## config.mk

```make
export PLATFORM = asap7
export DESIGN_NAME = router_fsm
export DESIGN_NICKNAME = d
export VERILOG_FILES = /design/src/rtl/router_fsm.sv
export SDC_FILE = /design/constraint.sdc
export NUM_CORES = 1
export LEC_CHECK = 0
export ABC_AREA = 1
export BUFFER_PORTS_ARGS = -buffer_cell BUFx2_ASAP7_75t_R
export CAP_MARGIN = 20
export CORE_UTILIZATION = 25
export CORNER = TC
export CTS_BUF_LIST = BUFx4_ASAP7_75t_R
export DETAILED_ROUTE_END_ITERATION = 8
export REMOVE_ABC_BUFFERS = 1
export SETUP_SLACK_MARGIN = 50.0
export SYNTH_ARGS = -nofsm -noshare
export SYNTH_HDL_FRONTEND = slang
export SYNTH_SLANG_ARGS = --single-unit
export TNS_END_PERCENT = 20
```

## constraint.sdc

```tcl
# times in ps, capacitances in fF
create_clock -name clk -period 417 [get_ports clk]
set_clock_uncertainty 10 [all_clocks]
set_input_delay 41.7 -clock clk [delete_from_list [all_inputs] [get_ports clk]]
set_output_delay 41.7 -clock clk [all_outputs]
set_load 3 [all_outputs]
```

## src/rtl/router_fsm.sv

```systemverilog
`default_nettype none
// ============================================================================
// router_fsm : header decode / load / parity sequencing control for a
//              three-port packet router, Moore-decoded strobes to router_reg.
// Revision   : 1.0
// ============================================================================
module router_fsm (
    input  logic       clk,
    input  logic       rst,
    input  logic       pkt_valid,
    input  logic [1:0] data_in,
    input  logic       fifo_full,
    input  logic       fifo_empty_0,
    input  logic       fifo_empty_1,
    input  logic       fifo_empty_2,
    input  logic       soft_reset_0,
    input  logic       soft_reset_1,
    input  logic       soft_reset_2,
    input  logic       parity_done,
    input  logic       low_pkt_valid,
    output logic       detect_add,
    output logic       lfd_state,
    output logic       ld_state,
    output logic       laf_state,
    output logic       full_state,
    output logic       write_enb_reg,
    output logic       rst_int_reg,
    output logic       busy
);

    localparam logic [2:0] DECODE_ADDRESS     = 3'd0;
    localparam logic [2:0] WAIT_TILL_EMPTY    = 3'd1;
    localparam logic [2:0] LOAD_FIRST_DATA    = 3'd2;
    localparam logic [2:0] LOAD_DATA          = 3'd3;
    localparam logic [2:0] FIFO_FULL_STATE    = 3'd4;
    localparam logic [2:0] LOAD_AFTER_FULL    = 3'd5;
    localparam logic [2:0] LOAD_PARITY        = 3'd6;
    localparam logic [2:0] CHECK_PARITY_ERROR = 3'd7;

    logic [2:0] state_q, state_d;
    logic [1:0] addr_q, addr_d;
    logic [3:0] empty_vec;
    logic [3:0] srst_vec;

    // Index 3 is the invalid address; padding keeps every select in range.
    assign empty_vec = {1'b0, fifo_empty_2, fifo_empty_1, fifo_empty_0};
    assign srst_vec  = {1'b0, soft_reset_2, soft_reset_1, soft_reset_0};

    always_comb begin
        state_d = state_q;
        addr_d  = addr_q;
        case (state_q)
            DECODE_ADDRESS: begin
                if (pkt_valid) begin
                    addr_d = data_in;
                    if (data_in != 2'b11) begin
                        state_d = empty_vec[data_in] ? LOAD_FIRST_DATA : WAIT_TILL_EMPTY;
                    end
                end
            end
            WAIT_TILL_EMPTY: begin
                if (empty_vec[addr_q]) state_d = LOAD_FIRST_DATA;
            end
            LOAD_FIRST_DATA: state_d = LOAD_DATA;
            LOAD_DATA: begin
                if (fifo_full)       state_d = FIFO_FULL_STATE;
                else if (!pkt_valid) state_d = LOAD_PARITY;
            end
            FIFO_FULL_STATE: begin
                if (!fifo_full) state_d = LOAD_AFTER_FULL;
            end
            LOAD_AFTER_FULL: begin
                if (parity_done)        state_d = DECODE_ADDRESS;
                else if (low_pkt_valid) state_d = LOAD_PARITY;
                else                    state_d = LOAD_DATA;
            end
            LOAD_PARITY: state_d = CHECK_PARITY_ERROR;
            CHECK_PARITY_ERROR: begin
                state_d = fifo_full ? FIFO_FULL_STATE : DECODE_ADDRESS;
            end
            default: state_d = DECODE_ADDRESS;
        endcase

        // Timeout on the port being loaded aborts the packet from any active state.
        if (state_q != DECODE_ADDRESS && srst_vec[addr_q]) begin
            state_d = DECODE_ADDRESS;
        end
    end

    always_ff @(posedge clk or negedge rst) begin
        if (!rst) begin
            state_q <= DECODE_ADDRESS;
            addr_q  <= 2'b00;
        end else begin
            state_q <= state_d;
            addr_q  <= addr_d;
        end
    end

    assign detect_add    = (state_q == DECODE_ADDRESS);
    assign lfd_state     = (state_q == LOAD_FIRST_DATA);
    assign ld_state      = (state_q == LOAD_DATA);
    assign laf_state     = (state_q == LOAD_AFTER_FULL);
    assign full_state    = (state_q == FIFO_FULL_STATE);
    assign rst_int_reg   = (state_q == CHECK_PARITY_ERROR);
    assign write_enb_reg = lfd_state || ld_state || laf_state || (state_q == LOAD_PARITY);
    assign busy          = !(detect_add || ld_state);

endmodule
`default_nettype wire
```

**Word-level counts from Yosys, hierarchy flattened**

Cells that the tools add are included.

- RAM bits: 0
- Bits in latches: 0
- Memories kept: 0
- Output and inout port bits: 8
- Bits in read-only memories: 0
- Register bits after elaboration: 5

- $add $sub $neg: 0
- Bitwise gates (word level): 0
- Div/mod/pow operators: 0
- Multiplexer cells: 18
- Multiply operators: 0
- Magnitude comparators: 2
- Equal/unequal tests: 13
- Reductions and logical operators: 10
- Shifts and indexed selects: 0

Operator list:

| cell | number |
|---|---|
| $mux W3 | 10 |
| $pmux W3 S8 | 1 |
| $eq A3 B3 Y1 const B | 4 |
| $bmux W1 S2 | 3 |
| $eq A3 B2 Y1 const B | 2 |
| $lt A2 B3 Y1 const B | 2 |
| $ne A3 B2 Y1 const B | 2 |
| $reduce_and A5 Y1 | 1 |
| $logic_or A1 B1 Y1 | 4 |
| $ne A4 B3 Y1 const B | 1 |
| $eq A3 B1 Y1 const B | 1 |
| $logic_not A3 Y1 | 1 |
| $mux W1 | 3 |
| $ne A3 B1 Y1 const B | 1 |
| $ne A3 B3 Y1 const B | 1 |
| $reduce_bool A3 Y1 | 1 |
| $mux W2 | 1 |
| $ne A2 B2 Y1 const B | 1 |
| $reduce_and A2 Y1 | 1 |
| $logic_and A1 B1 Y1 | 1 |
| $logic_not A1 Y1 | 1 |

**Longest topological paths before layout**

Gate-level depths: netlist of the first run.

- Depth after elaboration: 7
- Gate-level depth with buffers: 10
- Depth with buffers taken out: 9

**Least setup slack after synthesis of the first run**

No wires, ideal clock.

- Path kind: reg2reg
- Start point: reg state_q[2]
- End point: reg state_q[1]
- Cell stages (with the launch flop): 10
- Period minus slack after synthesis: 247.8 ps
- Slack: 169.2 ps
- Arrival: 217.3 ps
- Library setup time: 20.5 ps
- Path through: DFFASRHQNx1 -> BUFx12f -> NAND2x2 -> NOR2x2 -> NAND2x2 -> NAND2x2 -> NOR2x2 -> AOI21x1 -> NAND2x1 -> NAND2x2

RTL lines:

| element | RTL line | text |
|---|---|---|
| start, declared | 40 | `logic [2:0] state_q, state_d;` |
| start signal, assigned | 95 | `state_q <= state_d;` |
| $logic_not A3 Y1 * | -- |  |
| via detect_add | 21 | `output logic detect_add,` |
| $pmux W3 S8 (tied with other cells) | 52 | `case (state_q)` |
| $mux W3 / $reduce_and A5 Y1 (equally long branches) | -- |  |

Mark *: on every way through the listed nets, which the timed path passes. The rest lies on a longest branch.
A chain may end at the register's enable or synchronous reset.

**Final worst setup path of the first run**

- Start point: reg state_q[1]
- End point: out write_enb_reg

- Word-level cells in the longest chain between the ends: 4

RTL lines:

| element | RTL line | text |
|---|---|---|
| $eq A3 B2 Y1 (on tied branches) | 101, 102 |  |
| $logic_or A1 B1 Y1 (2 in a row) | 106 | `assign write_enb_reg = lfd_state \|\| ld_state \|\| laf_state \|\| (state_q == LOAD_PARITY);` |
| $logic_or A1 B1 Y1 * | 106 |  |
| end, declared | 26 | `output logic write_enb_reg,` |

Mark *: on every way between the ends. The rest lies on a longest branch, timed or not.

==> impl_metrics.csv, run 1 <==
group,metric,value,unit
grt,grt_start_max_net_pins,10,
synth,ys_seq_area_share,16.6,%
synth,synth_warnings,1,
synth,synthCells,100,
final_layout,fillers,217,
power,p_leak,9.81,nW
worst_hold_path,hp-class,"in2async",
grt,track_usage,4.08,%
synth,ys_top_cells_by_area,"DFFASRHQNx1, NAND2x1, NOR2x1",
critical_path,slowest_delay,96,ps
clock_tree,cts_setup_buffers,0,
critical_path,worstSetupEndpointType,"output pin",
floorplan,initial_utilization,26.3,%
timing,rsz0062_at_grt,"no",
detailed_routing,drt_iter0_markers,8,
timing,max_freq,3160,MHz
status,status,"finished, final reports clean",
synth,syn_avg_cell_area,0.114,um2
detailed_routing,vias_per_cell,4.95,
timing,setup_slack,101,ps
critical_path,cp_slowest_cell,"DFFASRHQNx1",
grt,grt_overflow,0,
critical_path,crit_chain,"INVx4 -> NAND2x1 -> INVx1 -> OA31x2 -> BUFx2",
grt,grt_pass1_vias,888,
timing,fin_crit,316,ps
floorplan,io_pins,22,
final_layout,fin_util,33.5,%
critical_path,crit_type,"reg2out",
timing,maxSlewHeadroom,64.4,%
detailed_routing,routed_wl,225,um
detailed_routing,routedWlPerCell,1.28,um
timing,tightest_slew,114,ps
final_layout,multi_input_area,8.12,um2
final_layout,diodes,0,
timing,slew_violations,0,
floorplan,core,43.4,um2
clock_tree,insertion_delay,44,ps
floorplan,die_width,8.75,um
synth,syn_area,11.4,um2
floorplan,die_area,76.6,um2
power,peakVddDrop,2.79,mV
timing,final.setup.tns,0,ps
clock_tree,cts-root-buf,"BUFx4",
critical_path,critPathArrivalTime,264,ps
final_layout,layout-drive-gt1-share,35.2,%
timing,finalCritPeriodShare,75.8,%
placement,pre_cts_ws,124,ps
synth,synth_ff_type,"DFFASRHQNx1",
synth,async_reset_ff_share,100,%
final_layout,seq_area,1.90,um2
critical_path,required,365,ps
timing,finalHoldViolCount,0,
run,cap_violations,0,
clock_tree,cts.path.max_buffers,2,
floorplan,chipHeight,8.75,um
critical_path,cp_max_fo,6,
clock_tree,cts_tree,"built",
placement,globalplace.congestion,0.511,
critical_path,worstSetupStartpointType,"flop",
floorplan,std_cell_rows,24,
detailed_routing,ant_nets,0,
timing,whs,11.2,ps
synth,synth_top_area_share,16.6,%
synth,yosys.area.top_type,"DFFASRHQNx1",
final_layout,layout.nets,143,
detailed_routing,drc,0,
power,p_total,236,uW
clock_tree,clock_sinks,5,
detailed_routing,firstDrtPassIters,2,
clock_tree,clk_pin_slew,11,ps
placement,dp_hpwl,204,um
grt,grt_pass1_wl,399,um
clock_tree,h-tree-depth,1,
detailed_routing,vias,871,
power,power_density,16200,nW/um2
placement,io_buffers,21,
timing,setup_viol,0,
clock_tree,cts_buffers,3,
synth,synthMostInstantiatedCell,"NAND2x1",
synth,synth-seq-cells,5,
final_layout,syn_to_final_growth,27.5,%
synth,ys_top_cells_by_count,"NAND2x1, INVx1, NOR2x1",
synth,yosysUniqueCellTypes,25,
through the flow:
step | cell area, um2 | instances
CTS | 14.5 | 176
global route | 14.5 | 176
global placement | 14.0 | 170
floorplan | 11.1 | 101
detailed placement | 14.0 | 170
finish | 14.5 | 176
worst max-delay path, delay by kind of cell (launching register included):
family,cells,cell delay (ps)
buffers and inverters,3,71
AOI/OAI and AO/OA,1,28
and+or+nand+nor,1,24
DFF,1,96
per-layer routing:
metal / share of wire [%] / wire length, um / vias to the layer above / GRT usage, %
M2: 39 / 88 / 449 / 9.10
M7: 0 / 0 / - / 0
M1: - / - / 367 / -
M6: 0 / 0 / 0 / 0
M4: 12 / 28 / 8 / 2.47
M5: 2.7 / 6 / 0 / 1.01
M3: 45 / 101 / 47 / 7.38
path summary, 6_finish.rpt:
kind / from / to / slack (ps) / cells after the start
worst max-delay path: state_q[1] / write_enb_reg / 101 / 5
worst min-delay path: rst / addr_q[0] / 11 / 3
worst max register to register: state_q[1] / state_q[1] / 124 / 9
worst min register to register: addr_q[1] / addr_q[1] / 80 / 2
max in group asynchronous: rst / state_q[1] / 372 / 3
min in group clk: low_pkt_valid / state_q[2] / 34 / 5
flip-flops by register name, summed over array words and instances, names as in the netlist:
name     flops
state_q      3
addr_q       2
report_power, final:
| part | total [mW] | internal, mW | switching (mW) |
|---|---|---|---|
| clock network | 0.0225 | 0.0170 | 0.00550 |
| registers | 0.0444 | 0.0242 | 0.0202 |
| logic | 0.169 | 0.0654 | 0.103 |
| total | 0.236 | 0.107 | 0.129 |
cell type report:
cell class,instances,area share [%]
multi-input cells,75,55.9
flip-flops and latches,5,13.0
repair buffers,23,11.5
well taps,48,9.63
inverters,16,5.62
clock buffers,4,2.81
tie cells,5,1.50
logic make-up (layout without fill, tap and decap cells):
logic type,Yosys count,after routing,synth area share [%]
buffers and inverters,19,43,11.8
DFF,5,5,16.6
and+or+nand+nor,53,53,48.8
other,1,5,0.384
AOI/OAI and AO/OA,22,22,22.4
cells in the final DEF (no fill, tap or decap):
cell and count:
DFFASRHQNx1 5, NOR2x1 13, AOI21x1 7, BUFx4 4, NAND2x2 5, OAI21x1 9
NAND2x1 16, NAND3x1 4, OA21x2 2, BUFx2 23, OA31x2 1, OR2x2 1
NOR2x2 3, OR4x1 1, INVx1 13, AND2x2 3, INVx4 1, INVx2 1
AND3x1 4, AND4x1 1, NOR3x1 2, INVx5 1, TIEHIx1 5, AO21x1 3
timing repair:
item | CTS | global route
hold buffers | 2 | 0
endpoints found under the hold margin | 5 | 0
resized for setup | 0 | 0
(Power assumes the default switching activity.)
==> run 2: changes to the inputs <==
clock period = 293 ps   (was 417 ps; I/O delays follow)
==> impl_metrics.csv, run 2 (same netlist as run 1, synthesis figures left out) <==
group,metric,value,unit
status,status,"finished, final reports clean",
critical_path,startpoint,"state_q[0]",
grt,grt_pass1_wl,406,um
grt,grt_pass1_vias,963,
detailed_routing,m4_length,25,um
timing,finalCritPeriodShare,84.4,%
timing,slew_violations,0,
grt,grt_start_max_net_pins,9,
critical_path,r2r_slack,48,ps
timing,finalHoldViolCount,0,
clock_tree,cts_tree,"built",
final_layout,largest_reg_flops,3,
clock_tree,clock_sinks,5,
final_layout,fillers,243,
clock_tree,cts-root-buf,"BUFx4",
clock_tree,cts.path.max_buffers,2,
critical_path,crit_type,"reg2out",
detailed_routing,routedWlPerCell,1.21,um
detailed_routing,m3_length,107,um
clock_tree,insertion_delay,45,ps
final_layout,diodes,0,
final_layout,syn_to_final_growth,47.8,%
timing,final.setup.tns,0,ps
run,cap_violations,0,
timing,rsz0062_at_grt,"yes",
clock_tree,clk_pin_slew,12,ps
power,p_total,419,uW
detailed_routing,drt_iter0_markers,1,
detailed_routing,vias,945,
timing,setup_viol,0,
detailed_routing,vias_per_cell,4.90,
detailed_routing,ant_nets,0,
worst_hold_path,hp-class,"in2async",
floorplan,chipHeight,8.75,um
clock_tree,h-tree-depth,1,
placement,globalplace.congestion,0.492,
final_layout,fin_util,38.8,%
critical_path,worstSetupStartpointType,"flop",
placement,io_buffers,21,
final_layout,top_register,"state_q",
detailed_routing,top_layer,"M5",
detailed_routing,routed_wl,234,um
critical_path,timing.rr.end,"state_q[1]",
critical_path,worstSetupEndpoint,"rst_int_reg",
critical_path,required,254,ps
critical_path,critPathArrivalTime,208,ps
floorplan,initial_utilization,26.3,%
timing,tightest_slew,44.5,ps
power,p_leak,13.2,nW
final_layout,top_regs,"state_q x3, addr_q x2",
floorplan,core,43.4,um2
floorplan,std_cell_rows,24,
timing,maxSlewHeadroom,86.1,%
timing,max_freq,4040,MHz
final_layout,mostFrequentLayoutCell,"BUFx2",
clock_tree,cts_buffers,3,
final_layout,layout-drive-gt1-share,46.9,%
grt,track_usage,4.20,%
grt,grt_overflow,0,
floorplan,die_width,8.75,um
critical_path,cp_max_fo,8,
floorplan,io_pins,22,
critical_path,worstSetupEndpointType,"output pin",
critical_path,r2r_cells,7,
final_layout,layout.nets,160,
detailed_routing,wl_m2,92,um
power,peakVddDrop,3.48,mV
power,power_density,24800,nW/um2
floorplan,die_area,76.6,um2
final_layout,layout_common_cells,"BUFx2, NOR2x1, NAND2x1",
critical_path,r2r-start,"state_q[0]",
placement,dp_hpwl,197,um
detailed_routing,drc,0,
timing,fin_crit,247,ps
detailed_routing,firstDrtPassIters,2,
==> run 2: changes by cell type in the layout (fill, tap and decap cells not counted), sizes merged <==
cell	delta
BUF	+17
==> run 2: final cells by class <==
type                            instances  area (um2)  area share [%]
Multi-Input combinational cell         75        8.56            50.8
Timing Repair Buffer                   40        3.50            20.8
Sequential cell                         5        1.90            11.2
Tap cell                               48        1.40            8.30
Inverter                               16       0.875            5.19
Clock buffer                            4       0.408            2.42
Tie cell                                5       0.219            1.30
==> run 2: worst max-delay path, stage by stage, from the launching register on <==
cell and delay (ps):
DFFASRHQNx1 59, BUFx6f 30, NOR2x1 24, AND2x2 26, BUFx2 22
==> run 2: timing repair <==
item,CTS,global route
resized for setup,18,2
endpoints found under the hold margin,5,0
pin swaps,4,4
hold buffers,3,0
endpoints found under the setup margin,11,8
setup buffers,12,1
==> run 2: routing by layer <==
metal,GRT usage [%],vias up
M5,1.74,0
M3,8.08,43
M1,-,399
M2,8.42,492
M4,2.31,11
M7,0,-
M6,0,0
==> run 2: worst min-delay path by stage <==
stage	slack (ps)	startpoint	end	depth (start not counted)
after floorplan	-2	rst	addr_q[0]	0
after global placement	16	rst	state_q[2]	1
after detailed placement	16	rst	state_q[0]	1
after CTS	15	rst	state_q[0]	4
after global routing	16	rst	state_q[0]	4
final	14	rst	state_q[0]	4
==> run 2: metrics by stage <==
step,setup WS (ps),instances,hold WS [ps],area (um2)
after floorplan,11.8,101,-1.86,11.1
final,45.6,193,13.9,16.9
after CTS,45.9,192,14.5,16.7
after global routing,39.8,193,16.4,16.9
after global placement,29.1,173,16.3,14.2
after detailed placement,28.2,173,16.3,14.2
==> run 2: power breakdown <==
group	switching [mW]	total, mW	internal (mW)	leakage, nW
logic	0.195	0.346	0.151	11.9
clock network	0.00855	0.0327	0.0241	0.477
registers	0.00590	0.0402	0.0343	0.824
==> run 3: changes to the inputs <==
ABC_AREA = 0   (was 1)
clock period = 218 ps   (was 293 ps; I/O delays follow)
==> impl_metrics.csv, run 3 <==
group,metric,value,unit
synth,syn_area,8.97,um2
status,status,"complete, but fails checks",
clock_tree,cts_buffers,3,
detailed_routing,drc,0,
grt,grt_pass1_wl,365,um
synth,synth_top_area_share,21.1,%
final_layout,largest_reg_flops,3,
critical_path,crit_buf_inv,3,
placement,globalplace.congestion,0.489,
final_layout,mostFrequentLayoutCell,"BUFx3",
power,p_leak,12.2,nW
synth,ys_seq_area_share,21.1,%
timing,slew_violations,0,
critical_path,slowest_delay,73,ps
clock_tree,insertion_delay,45,ps
critical_path,cp_slowest_cell,"DFFASRHQNx1",
final_layout,layout_common_cells,"BUFx3, BUFx2, AO21x1",
clock_tree,cts-root-buf,"BUFx4",
grt,grt_overflow,0,
final_layout,layout-drive-gt1-share,53.4,%
final_layout,layout.nets,146,
final_layout,stdcell_count,173,
critical_path,cp_max_fo,5,
placement,io_buffers,21,
placement,dp_hpwl,180,um
timing,finalHoldViolCount,0,
synth,synth_ff_type,"DFFASRHQNx1",
synth,yosys.area.top_type,"DFFASRHQNx1",
detailed_routing,vias,890,
grt,grt_start_max_net_pins,7,
clock_tree,cts_tree,"built",
detailed_routing,routed_wl,211,um
floorplan,core,33.7,um2
final_layout,top_regs,"state_q x3, addr_q x2",
synth,yosysUniqueCellTypes,23,
floorplan,initial_utilization,26.6,%
clock_tree,h-tree-depth,1,
critical_path,worstSetupEndpointType,"output pin",
timing,rsz0062_at_grt,"yes",
detailed_routing,vias_per_cell,5.14,
critical_path,critPathArrivalTime,225,ps
floorplan,die_width,7.99,um
synth,synth_warnings,1,
synth,ys_top_cells_by_count,"AO21x1, INVx1, AND2x2, AND3x1, OR3x1",
power,peakVddDrop,4.95,mV
clock_tree,clock_sinks,5,
final_layout,syn_to_final_growth,61.8,%
worst_hold_path,hp-class,"in2async",
grt,grt_pass1_vias,898,
final_layout,top_register,"state_q",
status,violations,"setup timing",
timing,whs,6.48,ps
detailed_routing,firstDrtPassIters,2,
critical_path,required,186,ps
clock_tree,cts.path.max_buffers,2,
synth,async_reset_ff_share,100,%
critical_path,crit_type,"reg2out",
floorplan,chipHeight,7.99,um
synth,syn_avg_cell_area,0.114,um2
critical_path,cp_common_cell,"BUFx3",
detailed_routing,drt_iter0_markers,9,
detailed_routing,ant_nets,0,
critical_path,critPathTopFamily,"flip-flops",
timing,tightest_slew,50.4,ps
synth,ys_top_cells_by_area,"DFFASRHQNx1, AO21x1, BUFx6f",
timing,fin_crit,257,ps
timing,setup_viol,13,
timing,setup_slack,-38.5,ps
floorplan,die_area,63.8,um2
floorplan,io_pins,22,
synth,synth-seq-cells,5,
grt,track_usage,4.49,%
timing,finalCritPeriodShare,118,%
timing,maxSlewHeadroom,84.2,%
timing,max_freq,3900,MHz
final_layout,diodes,0,
floorplan,std_cell_rows,21,
synth,synthCells,79,
detailed_routing,routedWlPerCell,1.22,um
run,cap_violations,0,
critical_path,worstSetupStartpointType,"flop",
power,power_density,33400,nW/um2
placement,placedCellCount,161,
clock_tree,clk_pin_slew,11,ps
critical_path,crit_chain,"AND3x2 -> BUFx3 -> BUFx3 -> BUFx2",
-- run 3: changes by cell type in the layout (fill, tap and decap cells not counted), moves of 3 or more --
| cell | before | now |
|---|---|---|
| AO21x1 | 3 | 11 |
| BUFx2 | 22 | 19 |
| OR3x1 | 0 | 6 |
| NAND3x1 | 3 | 0 |
| AND2x2 | 3 | 6 |
| INVx1 | 12 | 9 |
| NAND2x1 | 13 | 4 |
| NOR2x1 | 13 | 3 |
| NAND2x2 | 8 | 0 |
| OAI21x1 | 9 | 1 |
| AOI21x1 | 7 | 3 |
| BUFx3 | 12 | 24 |
-- run 3: cells by family after synthesis --
family,share of synthesized area (%)
buffers and inverters,11.9
other,0.488
AOI/OAI and AO/OA,29.8
and+or+nand+nor,33.2
xor gates and xnor gates,3.58
DFF,21.1
-- run 3: path summary, 6_finish.rpt --
| kind | start | endpoint | slack [ps] | cells past startpoint |
|---|---|---|---|---|
| max in group asynchronous | rst | addr_q[1] | 176 | 4 |
| setup reg to reg | state_q[1] | state_q[2] | -37 | 7 |
| hold / removal | rst | state_q[1] | 6 | 4 |
| min in group clk | data_in[1] | addr_q[1] | 13 | 3 |
| setup / recovery | state_q[1] | detect_add | -39 | 4 |
| hold reg to reg | state_q[1] | state_q[1] | 78 | 2 |
-- run 3: what timing repair did --
| action | CTS | global route |
|---|---|---|
| pin swaps | 6 | 1 |
| gates resized for setup | 18 | 0 |
| hold endpoints to repair | 7 | 0 |
| setup buffers | 3 | 0 |
| hold buffers | 5 | 0 |
| setup endpoints to repair | 13 | 13 |
-- run 3: worst register-to-register path, delay by kind of cell (launching register included) --
family | cells | stage delay [ps]
DFF | 1 | 74
buffers and inverters | 3 | 58
AOI/OAI and AO/OA | 3 | 55
and+or+nand+nor | 1 | 41
-- run 3: where the power goes --
part	total [mW]	internal (mW)	switching, mW
clock network	0.0435	0.0324	0.0111
logic	0.381	0.218	0.163
registers	0.0611	0.0460	0.0151
total	0.485	0.296	0.189
-- run 3: routing by layer --
metal | share of wire [%] | routed length, um | vias up | track usage (%)
M3 | 48 | 101 | 50 | 8.72
M4 | 10 | 22 | 14 | 2.53
M7 | 0 | 0 | - | 0
M2 | 36 | 76 | 448 | 8.47
M5 | 4.7 | 10 | 0 | 2.39
M6 | 0 | 0 | 0 | 0
M1 | - | - | 378 | -
-- run 3: cell type report --
cell class	instances	area (um2)
timing repair buffer	48	4.21
fill	202	19.2
tap	42	1.22
sequential	5	1.90
multi-input combinational	58	6.04
clock buffer	4	0.408
tie	5	0.219
inverter	11	0.510
-- run 3: through the flow --
step	util [%]	setup TNS, ps	power (mW)	setup WS (ps)	cell area [um2]
after global placement	38.5	-143	0.403	-37.7	13.0
final	43.1	-356	0.485	-38.5	14.5
after floorplan	-	-280	0.278	-90.3	8.56
after CTS	43.1	-363	0.489	-39.3	14.5
after global routing	43.1	-441	0.506	-45.0	14.5
after detailed placement	38.5	-157	0.404	-40.7	13.0
